### src/rtl/add8_err_monitor.sv
// Error-characterisation stage for an 8-bit approximate adder: recomputes the exact
// sum per accepted sample and accumulates count, EP, MAE, MSE, WCE and HD numerators.
module add8_err_monitor #(
  parameter int N_SAMPLES = 65536,
  parameter int CNT_W     = 17,
  parameter int SUM_W     = 32,
  parameter int SQ_W      = 40
) (
  input  logic             clk,
  input  logic             rst_n,
  input  logic             start_i,
  input  logic             clear_i,
  input  logic             in_valid_i,
  output logic             in_ready_o,
  input  logic [7:0]       a_i,
  input  logic [7:0]       b_i,
  input  logic [8:0]       o_i,
  output logic             busy_o,
  output logic             done_o,
  output logic [CNT_W-1:0] samples_o,
  output logic [CNT_W-1:0] err_cnt_o,
  output logic [SUM_W-1:0] sum_abs_o,
  output logic [SQ_W-1:0]  sum_sq_o,
  output logic [8:0]       wce_o,
  output logic [SUM_W-1:0] hd_sum_o
);

  typedef enum logic [1:0] {S_IDLE, S_RUN, S_DRAIN, S_DONE} state_t;

  localparam logic [CNT_W-1:0] N_LAST = CNT_W'(N_SAMPLES);

  state_t           state_q, state_d;
  logic [CNT_W-1:0] acc_cnt_q, acc_cnt_d;
  logic             accept, flush, zero_acc;

  logic             vld_p1_q, vld_p2_q;
  logic [8:0]       exact_p1_q, appr_p1_q;
  logic signed [9:0] diff_d;
  logic [8:0]       abs_d;
  logic [17:0]      sq_d;
  logic [3:0]       hd_d;
  logic [8:0]       abs_p2_q;
  logic [17:0]      sq_p2_q;
  logic [3:0]       hd_p2_q;
  logic             ne_p2_q;

  logic [CNT_W-1:0] samples_q, err_cnt_q;
  logic [SUM_W-1:0] sum_abs_q, hd_sum_q;
  logic [SQ_W-1:0]  sum_sq_q;
  logic [8:0]       wce_q;

  function automatic logic [CNT_W-1:0] sat_cnt(input logic [CNT_W-1:0] acc, input logic inc);
    logic [CNT_W:0] s;
    s = {1'b0, acc} + {{CNT_W{1'b0}}, inc};
    return s[CNT_W] ? {CNT_W{1'b1}} : s[CNT_W-1:0];
  endfunction

  function automatic logic [SUM_W-1:0] sat_sum(input logic [SUM_W-1:0] acc, input logic [8:0] inc);
    logic [SUM_W+9:0] s;
    s = (SUM_W+10)'(acc) + (SUM_W+10)'(inc);
    return (s > (SUM_W+10)'({SUM_W{1'b1}})) ? {SUM_W{1'b1}} : s[SUM_W-1:0];
  endfunction

  function automatic logic [SQ_W-1:0] sat_sq(input logic [SQ_W-1:0] acc, input logic [17:0] inc);
    logic [SQ_W+18:0] s;
    s = (SQ_W+19)'(acc) + (SQ_W+19)'(inc);
    return (s > (SQ_W+19)'({SQ_W{1'b1}})) ? {SQ_W{1'b1}} : s[SQ_W-1:0];
  endfunction

  always_ff @(posedge clk or negedge rst_n) begin
    if (!rst_n) begin
      state_q   <= S_IDLE;
      acc_cnt_q <= '0;
    end else begin
      state_q   <= state_d;
      acc_cnt_q <= acc_cnt_d;
    end
  end

  // clear_i overrides everything, including start and acceptance on the same edge
  always_comb begin
    state_d   = state_q;
    acc_cnt_d = acc_cnt_q;
    accept    = 1'b0;
    flush     = 1'b0;
    zero_acc  = 1'b0;
    if (clear_i) begin
      state_d   = S_IDLE;
      acc_cnt_d = '0;
      flush     = 1'b1;
      zero_acc  = 1'b1;
    end else begin
      unique case (state_q)
        S_IDLE, S_DONE: begin
          if (start_i) begin
            state_d   = S_RUN;
            acc_cnt_d = '0;
            flush     = 1'b1;
            zero_acc  = 1'b1;
          end
        end
        S_RUN: begin
          if (in_valid_i) begin
            accept    = 1'b1;
            acc_cnt_d = acc_cnt_q + 1'b1;
            if (acc_cnt_d == N_LAST) state_d = S_DRAIN;
          end
        end
        S_DRAIN: begin
          if (!vld_p1_q && !vld_p2_q) state_d = S_DONE;
        end
        default: state_d = S_IDLE;
      endcase
    end
  end

  assign in_ready_o = (state_q == S_RUN);
  assign busy_o     = (state_q == S_RUN) || (state_q == S_DRAIN);
  assign done_o     = (state_q == S_DONE);

  always_ff @(posedge clk or negedge rst_n) begin
    if (!rst_n) begin
      vld_p1_q <= 1'b0;
      vld_p2_q <= 1'b0;
    end else begin
      vld_p1_q <= accept;
      vld_p2_q <= vld_p1_q & ~flush;
    end
  end

  assign diff_d = $signed({1'b0, exact_p1_q}) - $signed({1'b0, appr_p1_q});
  assign abs_d  = diff_d[9] ? 9'(-diff_d) : diff_d[8:0];
  assign sq_d   = abs_d * abs_d;
  assign hd_d   = 4'($countones(exact_p1_q ^ appr_p1_q));

  // Stage 1 captures the exact sum; stage 2 the per-sample error terms
  always_ff @(posedge clk) begin
    if (accept) begin
      exact_p1_q <= {1'b0, a_i} + {1'b0, b_i};
      appr_p1_q  <= o_i;
    end
    if (vld_p1_q) begin
      abs_p2_q <= abs_d;
      sq_p2_q  <= sq_d;
      hd_p2_q  <= hd_d;
      ne_p2_q  <= (abs_d != 9'd0);
    end
  end

  // Stage 3: saturating accumulation
  always_ff @(posedge clk or negedge rst_n) begin
    if (!rst_n) begin
      samples_q <= '0;
      err_cnt_q <= '0;
      sum_abs_q <= '0;
      sum_sq_q  <= '0;
      wce_q     <= '0;
      hd_sum_q  <= '0;
    end else if (zero_acc) begin
      samples_q <= '0;
      err_cnt_q <= '0;
      sum_abs_q <= '0;
      sum_sq_q  <= '0;
      wce_q     <= '0;
      hd_sum_q  <= '0;
    end else if (vld_p2_q) begin
      samples_q <= sat_cnt(samples_q, 1'b1);
      err_cnt_q <= sat_cnt(err_cnt_q, ne_p2_q);
      sum_abs_q <= sat_sum(sum_abs_q, abs_p2_q);
      sum_sq_q  <= sat_sq(sum_sq_q, sq_p2_q);
      hd_sum_q  <= sat_sum(hd_sum_q, {5'd0, hd_p2_q});
      if (abs_p2_q > wce_q) wce_q <= abs_p2_q;
    end
  end

  assign samples_o = samples_q;
  assign err_cnt_o = err_cnt_q;
  assign sum_abs_o = sum_abs_q;
  assign sum_sq_o  = sum_sq_q;
  assign wce_o     = wce_q;
  assign hd_sum_o  = hd_sum_q;

endmodule

### config.mk
export PLATFORM = asap7
export DESIGN_NAME = add8_err_monitor
export DESIGN_NICKNAME = d
export VERILOG_FILES = /design/src/rtl/add8_err_monitor.sv
export SDC_FILE = /design/constraint.sdc
export NUM_CORES = 1
export LEC_CHECK = 0
export BUFFER_PORTS_ARGS = -buffer_cell BUFx3_ASAP7_75t_R
export CORE_MARGIN = 1
export CORE_UTILIZATION = 50
export CORNER = BC
export DETAILED_ROUTE_END_ITERATION = 7
export GPL_ROUTABILITY_DRIVEN = 0
export HOLD_SLACK_MARGIN = 2.0
export PLACE_DENSITY_LB_ADDON = 0.25
export SLEW_MARGIN = 40
export SYNTH_ARGS = -nofsm -noshare
export SYNTH_HDL_FRONTEND = slang
export SYNTH_SLANG_ARGS = --single-unit
### constraint.sdc
# times in ps, capacitances in fF
create_clock -name clk -period 610 [get_ports clk]
set_input_delay 0 -clock clk [delete_from_list [all_inputs] [get_ports clk]]
set_output_delay 0 -clock clk [all_outputs]
set_load 0.5 [all_outputs]
==> results of run 1 <==
## routing by layer
| metal | global-route usage [%] | share of wire [%] | wire [um] |
|---|---|---|---|
| M2 | 25.2 | 36 | 1780 |
| M3 | 24.4 | 53 | 2590 |
| M4 | 1.83 | 8.8 | 431 |
| M5 | 1.88 | 2.5 | 121 |
| M6 | 0 | 0 | 0 |
| M7 | 0 | 0 | 0 |
## worst max-delay path by stage
stage                 startpoint          end  slack (ps)
finish              appr_p1_q[0]  sq_p2_q[13]          -2
floorplan           appr_p1_q[0]  sq_p2_q[15]         -40
global placement    appr_p1_q[0]  sq_p2_q[15]          -7
global route        appr_p1_q[0]  sq_p2_q[13]         -25
CTS                 appr_p1_q[0]  sq_p2_q[13]          -6
detailed placement  appr_p1_q[0]  sq_p2_q[15]         -15
## per-stage QoR
step / setup slack [ps] / hold WS, ps / util (%)
global placement: -7.03 / 9.11 / 56.7
finish: -2.04 / 7.80 / 61.1
global route: -25.5 / 4.40 / 61.1
CTS: -5.73 / 2.15 / 60.5
detailed placement: -14.8 / 9.27 / 56.7
floorplan: -40.2 / -16.9 / -
## cell type report
class	count	area (sq um)	share of cell area [%]
Clock buffer	48	7.13	2.69
Clock inverter	2	0.204	0.0771
Inverter	244	10.7	4.05
Multi-Input combinational cell	1092	123	46.6
Sequential cell	216	77.7	29.4
Tap cell	154	4.49	1.70
Tie cell	168	7.35	2.78
Timing Repair Buffer	401	33.9	12.8
## kinds of logic (layout without fill, tap and decap cells)
| kind of cell | count (synthesis) | in the layout | share of synthesized area (%) |
|---|---|---|---|
| buffers and inverters | 334 | 695 | 8.02 |
| adders and majority gates | 89 | 89 | 6.49 |
| and+or+nand+nor | 467 | 468 | 19.3 |
| xor gates and xnor gates | 113 | 113 | 8.31 |
| DFF | 216 | 216 | 35.6 |
| AOI/OAI and AO/OA | 422 | 422 | 22.2 |
| other | 1 | 168 | 0.0201 |
## flip-flops by register name, indices dropped and copies added, names as in the netlist, 16 cells and up
| signal | flops |
|---|---|
| sum_sq_o | 40 |
| hd_sum_o | 32 |
| sum_abs_o | 32 |
| acc_cnt_q | 17 |
| err_cnt_o | 17 |
| samples_o | 17 |
| sq_p2_q | 16 |
## cells in the mapped netlist (44+ instances only)
master / n / area [sq um]
OA21x2_ASAP7_75t_R: 50 / 5.10
OR3x1_ASAP7_75t_R: 109 / 9.54
AO21x1_ASAP7_75t_R: 100 / 8.75
OAI21x1_ASAP7_75t_R: 79 / 9.21
NAND2x1_ASAP7_75t_R: 94 / 8.22
DFFHQNx1_ASAP7_75t_R: 48 / 14.0
OA211x2_ASAP7_75t_R: 90 / 10.5
MAJx2_ASAP7_75t_R: 55 / 7.22
DFFASRHQNx1_ASAP7_75t_R: 168 / 63.7
OR4x1_ASAP7_75t_R: 44 / 4.49
AND2x2_ASAP7_75t_R: 65 / 5.69
XNOR2x2_ASAP7_75t_R: 81 / 13.0
BUFx2_ASAP7_75t_R: 82 / 5.98
INVx1_ASAP7_75t_R: 242 / 10.6
OR2x2_ASAP7_75t_R: 59 / 5.16
## worst reg2reg max path, delay by kind of cell (launching register included)
kind / cells / stage delay, ps
and+or+nand+nor: 9 / 149
adders and majority gates: 5 / 137
xor gates and xnor gates: 4 / 107
AOI/OAI and AO/OA: 5 / 94
buffers and inverters: 5 / 72
DFF: 1 / 39
## what timing repair did
| action | in CTS | in global routing |
|---|---|---|
| setup buffers | 3 | 15 |
| cloned | 0 | 1 |
| hold buffers | 118 | 7 |
| gates resized for setup | 0 | 11 |
| endpoints found under the setup margin | 3 | 17 |
| pin swaps | 10 | 21 |
| endpoints found under the hold margin | 92 | 22 |
==> flow_summary.ini, run 1 <==
[status]
status = finished, violations left
violations_in_the_final_reports = slew limit, setup timing

[timing]
timing_worst_slew_pin_value_ps = 372
max_slew_violations = 67
timing.max_slew.rel_slack_pct = -16.3
fin_crit_sh_pct = 100
clock.fmax_mhz = 1630
finalCriticalPeriod_ps = 612
setup_total_negative_slack_ps = -2.04
clock-skew-final_ps = 8.37
rsz0062_at_grt = true
setup_viol = 1
layout_setup_ws_ps = -2.04
timing_hold_violations_final = 0

[worst_setup_path]
path_depth = 28
crit_arrival_ps = 673
end_kind = flip-flop
worst-path-max-fanout = 4
worst_r2r_endpoint = sq_p2_q[13]
timing.critical_path.max_delay_family = simple AND/OR/NAND/NOR gates
reg2reg_slack_ps = -2
worst_r2r_path_depth = 28
criticalPathCategory = reg2reg
worst_path_largest_cell_delay_ps = 39
worstPathBufferInverterCount = 5
data_required_time_at_the_worst_endpoint_ps = 671
critPathSlowestCell = DFFHQNx1_ASAP7_75t_R
worst_setup_path_start_kind = flip-flop
worst_r2r_startpoint = appr_p1_q[0]

[floorplan]
floorplan.die.height_um = 22.9
io_pins = 180
initial_utilization_pct = 50.3
design.die.area_sq_um = 524
placement_rows = 77
floorplan.die.width_um = 22.9
area_of_the_placeable_core_sq_um = 433

[detailed_routing]
avgRoutedWirePerCell_um = 2.12
dr.first_iter.drc_count = 354
drt_pass1_iterations = 5
drt-total-wl_um = 4930
vias = 17100
detail_route.vias_per_cell = 7.35
drtAntennaViolNets = 0
drt_drc_violations_left = 0

[hold_path]
timing.hold.worst.start = a_i[0]
min_delay_worst_endpoint = exact_p1_q[0]
min_path_cells = 7
hp-class = in2reg

[clock_network]
num_clock_sinks = 216
clock-root-buffer = BUFx4_ASAP7_75t_R
clock_path_buffers = 3
cts_made_buffers = 27
tritoncts_clock_tree = built
path_clk_slew_ps = 13
clock_latency_ps = 77
htree_levels = 1

[finish]
finalNetCount = 2214
antenna_cells = 0
fillCellCount = 2246
finalNonFillerCells = 2325
area_growth_syn_to_layout_pct = 21.3
final_area_sq_um = 265
mostFrequentLayoutCell = BUFx3_ASAP7_75t_R
layout-drive-gt1-share_pct = 41.8
layout_common_cells = 267 x BUFx3_ASAP7_75t_R, 240 x INVx1_ASAP7_75t_R, 168 x DFFASRHQNx1_ASAP7_75t_R, 168 x TIEHIx1_ASAP7_75t_R, 136 x BUFx2_ASAP7_75t_R

[grt]
first_global_vias = 15700
total_global_route_track_usage_pct = 11.0
grt_overflow = 0
grt_pass1_wl_um = 7780
largest_net_degree_at_the_start_of_global_routing = 107

[synth]
ys_types = 45
syn-mean-instance-area_sq_um = 0.133
netlist_area_sq_um = 218
synthFlopType = DFFASRHQNx1_ASAP7_75t_R
async_flop_share_pct = 77.8
proportion_of_synthesized_chip_area_in_sequential_cells_pct = 35.6
ys_seq_elements = 216
gate_count_post_synth = 1642
yosysWarnings = 1

[flow_run]
max_cap_viols = 0

[placed_design]
port_buf_inserts = 179
hpwlAfterDp_um = 3490
place_area_sq_um = 246
placed_cells_incl_taps = 2129
Power of run 1 is not shown: default switching activity piles up to over one toggle a cycle in this logic, so the estimate is an artifact.
==> inputs of run 2 (changes only) <==
--- a/config.mk
+++ b/config.mk
@@ -7,7 +7,7 @@
 export LEC_CHECK = 0
 export BUFFER_PORTS_ARGS = -buffer_cell BUFx3_ASAP7_75t_R
 export CORE_MARGIN = 1
-export CORE_UTILIZATION = 50
+export CORE_UTILIZATION = 25
 export CORNER = BC
 export DETAILED_ROUTE_END_ITERATION = 7
 export GPL_ROUTABILITY_DRIVEN = 0
==> constraint.sdc (replaced) <==
# times in ps, capacitances in fF
create_clock -name clk -period 640 [get_ports clk]
set_input_delay 0 -clock clk [delete_from_list [all_inputs] [get_ports clk]]
set_output_delay 0 -clock clk [all_outputs]
set_load 0.5 [all_outputs]
==> run 2 against run 1 <==
- the run now ends clean
- count of clock-buffer cells in the layout is 25 lower
- utilization is 31 points lower
- cell area down 0.98%
- final cell count rose by 1.5%
- clock skew down 0.79 ps
- highest routed layer unchanged
==> flow_summary.ini, run 2 (synthesized netlist as in run 1, its figures left out) <==
[detailed_routing]
vias = 16700
m3_layer_wire_length_in_the_routed_design_um = 2770
avgRoutedWirePerCell_um = 2.35
drt_pass1_iterations = 4
drtAntennaViolNets = 0
drt_drc_violations_left = 0
detail_route.vias_per_cell = 7.07
wl_m2_um = 2260
m4WireLength_um = 385
dr.first_iter.drc_count = 384
drt-total-wl_um = 5550

[worst_setup_path]
startpoint = appr_p1_q[0]
criticalPathCategory = reg2reg
timing.critical_path.max_delay_family = adder cells
worstPathBufferInverterCount = 4
critical-path-top-cell-by-count = FAx1_ASAP7_75t_R
worst_setup_path_start_kind = flip-flop
path_depth = 27
worst_r2r_startpoint = appr_p1_q[0]
crit_arrival_ps = 675
worst-path-max-fanout = 4
data_required_time_at_the_worst_endpoint_ps = 692
worst_path_largest_cell_delay_ps = 50
worst_r2r_path_depth = 27
critPathSlowestCell = FAx1_ASAP7_75t_R
end_kind = flip-flop

[floorplan]
floorplan.die.height_um = 31.5
design.die.area_sq_um = 995
initial_utilization_pct = 25.1
area_of_the_placeable_core_sq_um = 868
floorplan.die.width_um = 31.5
placement_rows = 109
io_pins = 180

[finish]
largest_register_ffs = 40
fillCellCount = 4001
final_area_sq_um = 262
finalNetCount = 2144
area_growth_syn_to_layout_pct = 20.2
mostFrequentLayoutCell = INVx1_ASAP7_75t_R
layout-drive-gt1-share_pct = 39.5
antenna_cells = 0
layout_common_cells = 239 x INVx1_ASAP7_75t_R, 233 x BUFx3_ASAP7_75t_R, 168 x DFFASRHQNx1_ASAP7_75t_R, 168 x TIEHIx1_ASAP7_75t_R, 109 x OR3x1_ASAP7_75t_R

[timing]
max_slew_violations = 0
holdWs_ps = 6.01
timing_hold_violations_final = 0
timing_worst_slew_pin_value_ps = 184
clock.fmax_mhz = 1610
setup_total_negative_slack_ps = 0
clock-skew-final_ps = 7.58
finalCriticalPeriod_ps = 622
layout_setup_ws_ps = 17.9
timing.max_slew.rel_slack_pct = 42.6
setup_viol = 0
rsz0062_at_grt = true
fin_crit_sh_pct = 97.2

[grt]
first_global_vias = 15400
total_global_route_track_usage_pct = 6.53
grt_overflow = 0
largest_net_degree_at_the_start_of_global_routing = 103
grt_pass1_wl_um = 8460

[clock_network]
path_clk_slew_ps = 13
num_clock_sinks = 216
clock_path_buffers = 3
clock_latency_ps = 67
htree_levels = 1
cts_made_buffers = 15
tritoncts_clock_tree = built
clock-root-buffer = BUFx8_ASAP7_75t_R

[status]
status = completed

[placed_design]
hpwlAfterDp_um = 4070
place_area_sq_um = 246
placement.setup.worst_slack_ps = -14.6
port_buf_inserts = 179

[flow_run]
max_cap_viols = 0

[hold_path]
hp-class = in2async
run 2: area by class of cell:
cell class / count / area, sq um / area share [%]
Tie cell: 168 / 7.35 / 2.80
Tap cell: 273 / 7.96 / 3.04
Inverter: 244 / 10.7 / 4.10
Timing Repair Buffer: 344 / 29.5 / 11.3
Clock buffer: 23 / 5.73 / 2.19
Clock inverter: 1 / 0.146 / 0.0556
Multi-Input combinational cell: 1091 / 123 / 46.9
Sequential cell: 216 / 77.7 / 29.6
run 2: path summary, 6_finish.rpt:
path / slack (ps) / to
min reg2reg: 39 / hd_sum_o[3]
max reg2reg: 18 / sq_p2_q[13]
max in group asynchronous: 539 / wce_o[0]
max: 18 / sq_p2_q[13]
min in group clk: 6 / appr_p1_q[7]
min: 6 / err_cnt_o[3]
run 2: repair_timing:
item,in CTS,in global routing
hold buffers,102,3
gates resized for setup,0,3
endpoints found under the hold margin,106,34
setup buffers,3,14
pin swaps,2,16
setup endpoints to repair,4,5
run 2: per-stage QoR:
stage	cells	util, %
CTS	2340	29.9
finish	2360	30.2
floorplan	1809	-
detailed placement	2211	28.4
global placement	2211	28.4
global route	2360	30.2
run 2: worst register-to-register path, delay by kind of cell, from the launching register on:
kind                     cells  stage delay (ps)
AO/OA/AOI/OAI                5               95
adder cells (fa/ha/maj)      7              205
AND/OR/NAND/NOR              7              101
buffers and inverters        4               56
flip-flops                   1               42
XOR/XNOR                     4              111
run 2: routing by layer:
metal  track usage [%]  share of wire [%]
M7                   0                  0
M3                13.8                 50
M4                1.26                6.9
M5               0.988                2.4
M6                   0                  0
M2                15.5                 41
Power of run 2 is left out for the same reason.
==> inputs of run 3 (changes only) <==
--- a/config.mk
+++ b/config.mk
@@ -7,7 +7,7 @@
 export LEC_CHECK = 0
 export BUFFER_PORTS_ARGS = -buffer_cell BUFx3_ASAP7_75t_R
 export CORE_MARGIN = 1
-export CORE_UTILIZATION = 25
+export CORE_UTILIZATION = 30
 export CORNER = BC
 export DETAILED_ROUTE_END_ITERATION = 7
 export GPL_ROUTABILITY_DRIVEN = 0
==> run 3 against run 2 <==
- via count down 0.96%
- clock skew down 0.88 ps
- sequential share of layout area up 0.16 points
- first-iteration DRC count down 4.2%
- fmax down 0.11%
- largest cell class unchanged
==> flow_summary.ini, run 3 (synthesized netlist as in run 1, its figures left out) <==
[worst_setup_path]
worst_r2r_endpoint = sq_p2_q[13]
worst_setup_path_start_kind = flip-flop
worst-path-max-fanout = 5
end_kind = flip-flop
data_required_time_at_the_worst_endpoint_ps = 691
crit_arrival_ps = 673
startpoint = appr_p1_q[0]
criticalPathCategory = reg2reg
reg2reg_slack_ps = 17
worst_r2r_path_depth = 27
worst_r2r_startpoint = appr_p1_q[0]

[floorplan]
initial_utilization_pct = 30.3
design.die.area_sq_um = 839
area_of_the_placeable_core_sq_um = 719
floorplan.die.width_um = 29.0
floorplan.die.height_um = 29.0
io_pins = 180
placement_rows = 99

[placed_design]
hpwlAfterDp_um = 3790
placement.setup.worst_slack_ps = -1.85
port_buf_inserts = 179

[hold_path]
min_delay_worst_endpoint = exact_p1_q[8]
timing.hold.worst.start = a_i[7]
min_path_cells = 6
hp-class = in2reg

[clock_network]
num_clock_sinks = 216
path_clk_slew_ps = 15
clock-root-buffer = BUFx8_ASAP7_75t_R
clock_path_buffers = 3
cts_made_buffers = 15
clock_latency_ps = 67
htree_levels = 1
tritoncts_clock_tree = built

[detailed_routing]
vias = 16500
detail_route.vias_per_cell = 7.12
drt_drc_violations_left = 0
drt-total-wl_um = 5210
avgRoutedWirePerCell_um = 2.24
drt_pass1_iterations = 4
drtAntennaViolNets = 0
dr.first_iter.drc_count = 368

[timing]
clock.fmax_mhz = 1610
timing_worst_slew_pin_value_ps = 166
timing_hold_violations_final = 0
fin_crit_sh_pct = 97.3
rsz0062_at_grt = true
layout_setup_ws_ps = 17.2
clock-skew-final_ps = 6.70
max_slew_violations = 0
timing.max_slew.rel_slack_pct = 48.0
finalCriticalPeriod_ps = 623
setup_viol = 0

[finish]
fillCellCount = 3412
area_growth_syn_to_layout_pct = 19.5
finalNetCount = 2126
largest_register_ffs = 40
layout_common_cells = 239 x INVx1_ASAP7_75t_R, 215 x BUFx3_ASAP7_75t_R, 168 x DFFASRHQNx1_ASAP7_75t_R, 168 x TIEHIx1_ASAP7_75t_R, 109 x OR3x1_ASAP7_75t_R
layout-drive-gt1-share_pct = 39.1
mostFrequentLayoutCell = INVx1_ASAP7_75t_R
antenna_cells = 0

[grt]
grt_overflow = 0
first_global_vias = 15000
total_global_route_track_usage_pct = 7.29
grt_pass1_wl_um = 8010
largest_net_degree_at_the_start_of_global_routing = 114

[status]
status = completed

[flow_run]
max_cap_viols = 0
-- run 3: changes by cell type in the layout (fill, tap and decap cells not counted), sizes merged --
cell and delta:
INV +3, BUF -20, CKINVDC +1
-- run 3: layout make-up --
type,instances,area [sq um],share of cell area [%]
Sequential cell,216,77.7,29.8
Multi-Input combinational cell,1091,123,47.2
Clock buffer,21,5.86,2.25
Clock inverter,5,0.758,0.291
Inverter,244,10.7,4.12
Tap cell,248,7.23,2.77
Tie cell,168,7.35,2.82
Timing Repair Buffer,326,28.0,10.7
-- run 3: metal layers --
metal	wire length [um]	part of all wire, %	vias up	global-route usage, %
M7	0	0	-	0
M6	0	0	0	0
M5	138	2.7	0	1.22
M4	345	6.6	113	1.42
M3	2580	50	707	15.2
M2	2140	41	9520	17.5
M1	-	-	6175	-
-- run 3: through the flow --
step | TNS [ps] | utilization, % | hold WS (ps) | cells | cell area (sq um)
finish | 0 | 36.3 | 6.34 | 2319 | 261
CTS | 0 | 36.0 | 2.25 | 2303 | 258
floorplan | -16.5 | - | -16.9 | 1809 | 226
global placement | 0 | 34.0 | 9.62 | 2174 | 244
global route | -11.1 | 36.3 | 4.84 | 2319 | 261
detailed placement | -1.85 | 34.0 | 9.51 | 2174 | 244
-- run 3: worst max-delay path by stage --
stage	slack (ps)	to	cells after the start
4_1_cts	0.5	sq_p2_q[13]	26
6_report	17	sq_p2_q[13]	27
3_3_place_gp	5	sq_p2_q[15]	27
3_5_place_dp	-2	sq_p2_q[16]	27
5_1_grt	-8	sq_p2_q[13]	27
2_1_floorplan	-10	sq_p2_q[15]	28
-- run 3: timing repair --
item                                   4_1_cts  5_1_grt
gates resized for setup                      0        4
setup buffers                                2       10
pin swaps                                    3       16
setup endpoints to repair                    1       14
cloned                                       0        0
endpoints found under the hold margin       99       11
hold buffers                               101        1
-- run 3: critical path: stages (launching register included) --
cell	delay, ps
DFFHQNx1_ASAP7_75t_R	43
INVx2_ASAP7_75t_R	9
NAND2x1_ASAP7_75t_R	12
FAx1_ASAP7_75t_R	20
INVx1_ASAP7_75t_R	12
MAJx2_ASAP7_75t_R	20
AO221x1_ASAP7_75t_R	18
AND2x2_ASAP7_75t_R	17
XNOR2x2_ASAP7_75t_R	31
OR4x1_ASAP7_75t_R	28
AND2x2_ASAP7_75t_R	18
XNOR2x2_ASAP7_75t_R	21
NAND2x1_ASAP7_75t_R	11
XNOR2x2_ASAP7_75t_R	32
FAx1_ASAP7_75t_R	46
FAx1_ASAP7_75t_R	32
INVx1_ASAP7_75t_R	15
FAx1_ASAP7_75t_R	36
BUFx3_ASAP7_75t_R	20
OR2x2_ASAP7_75t_R	18
AO221x1_ASAP7_75t_R	20
OA211x2_ASAP7_75t_R	25
AND4x1_ASAP7_75t_R	14
AO221x1_ASAP7_75t_R	24
NAND2x1_ASAP7_75t_R	14
XNOR2x2_ASAP7_75t_R	26
OR2x2_ASAP7_75t_R	17
OAI21x1_ASAP7_75t_R	6
Power of run 3 is left out for the same reason.
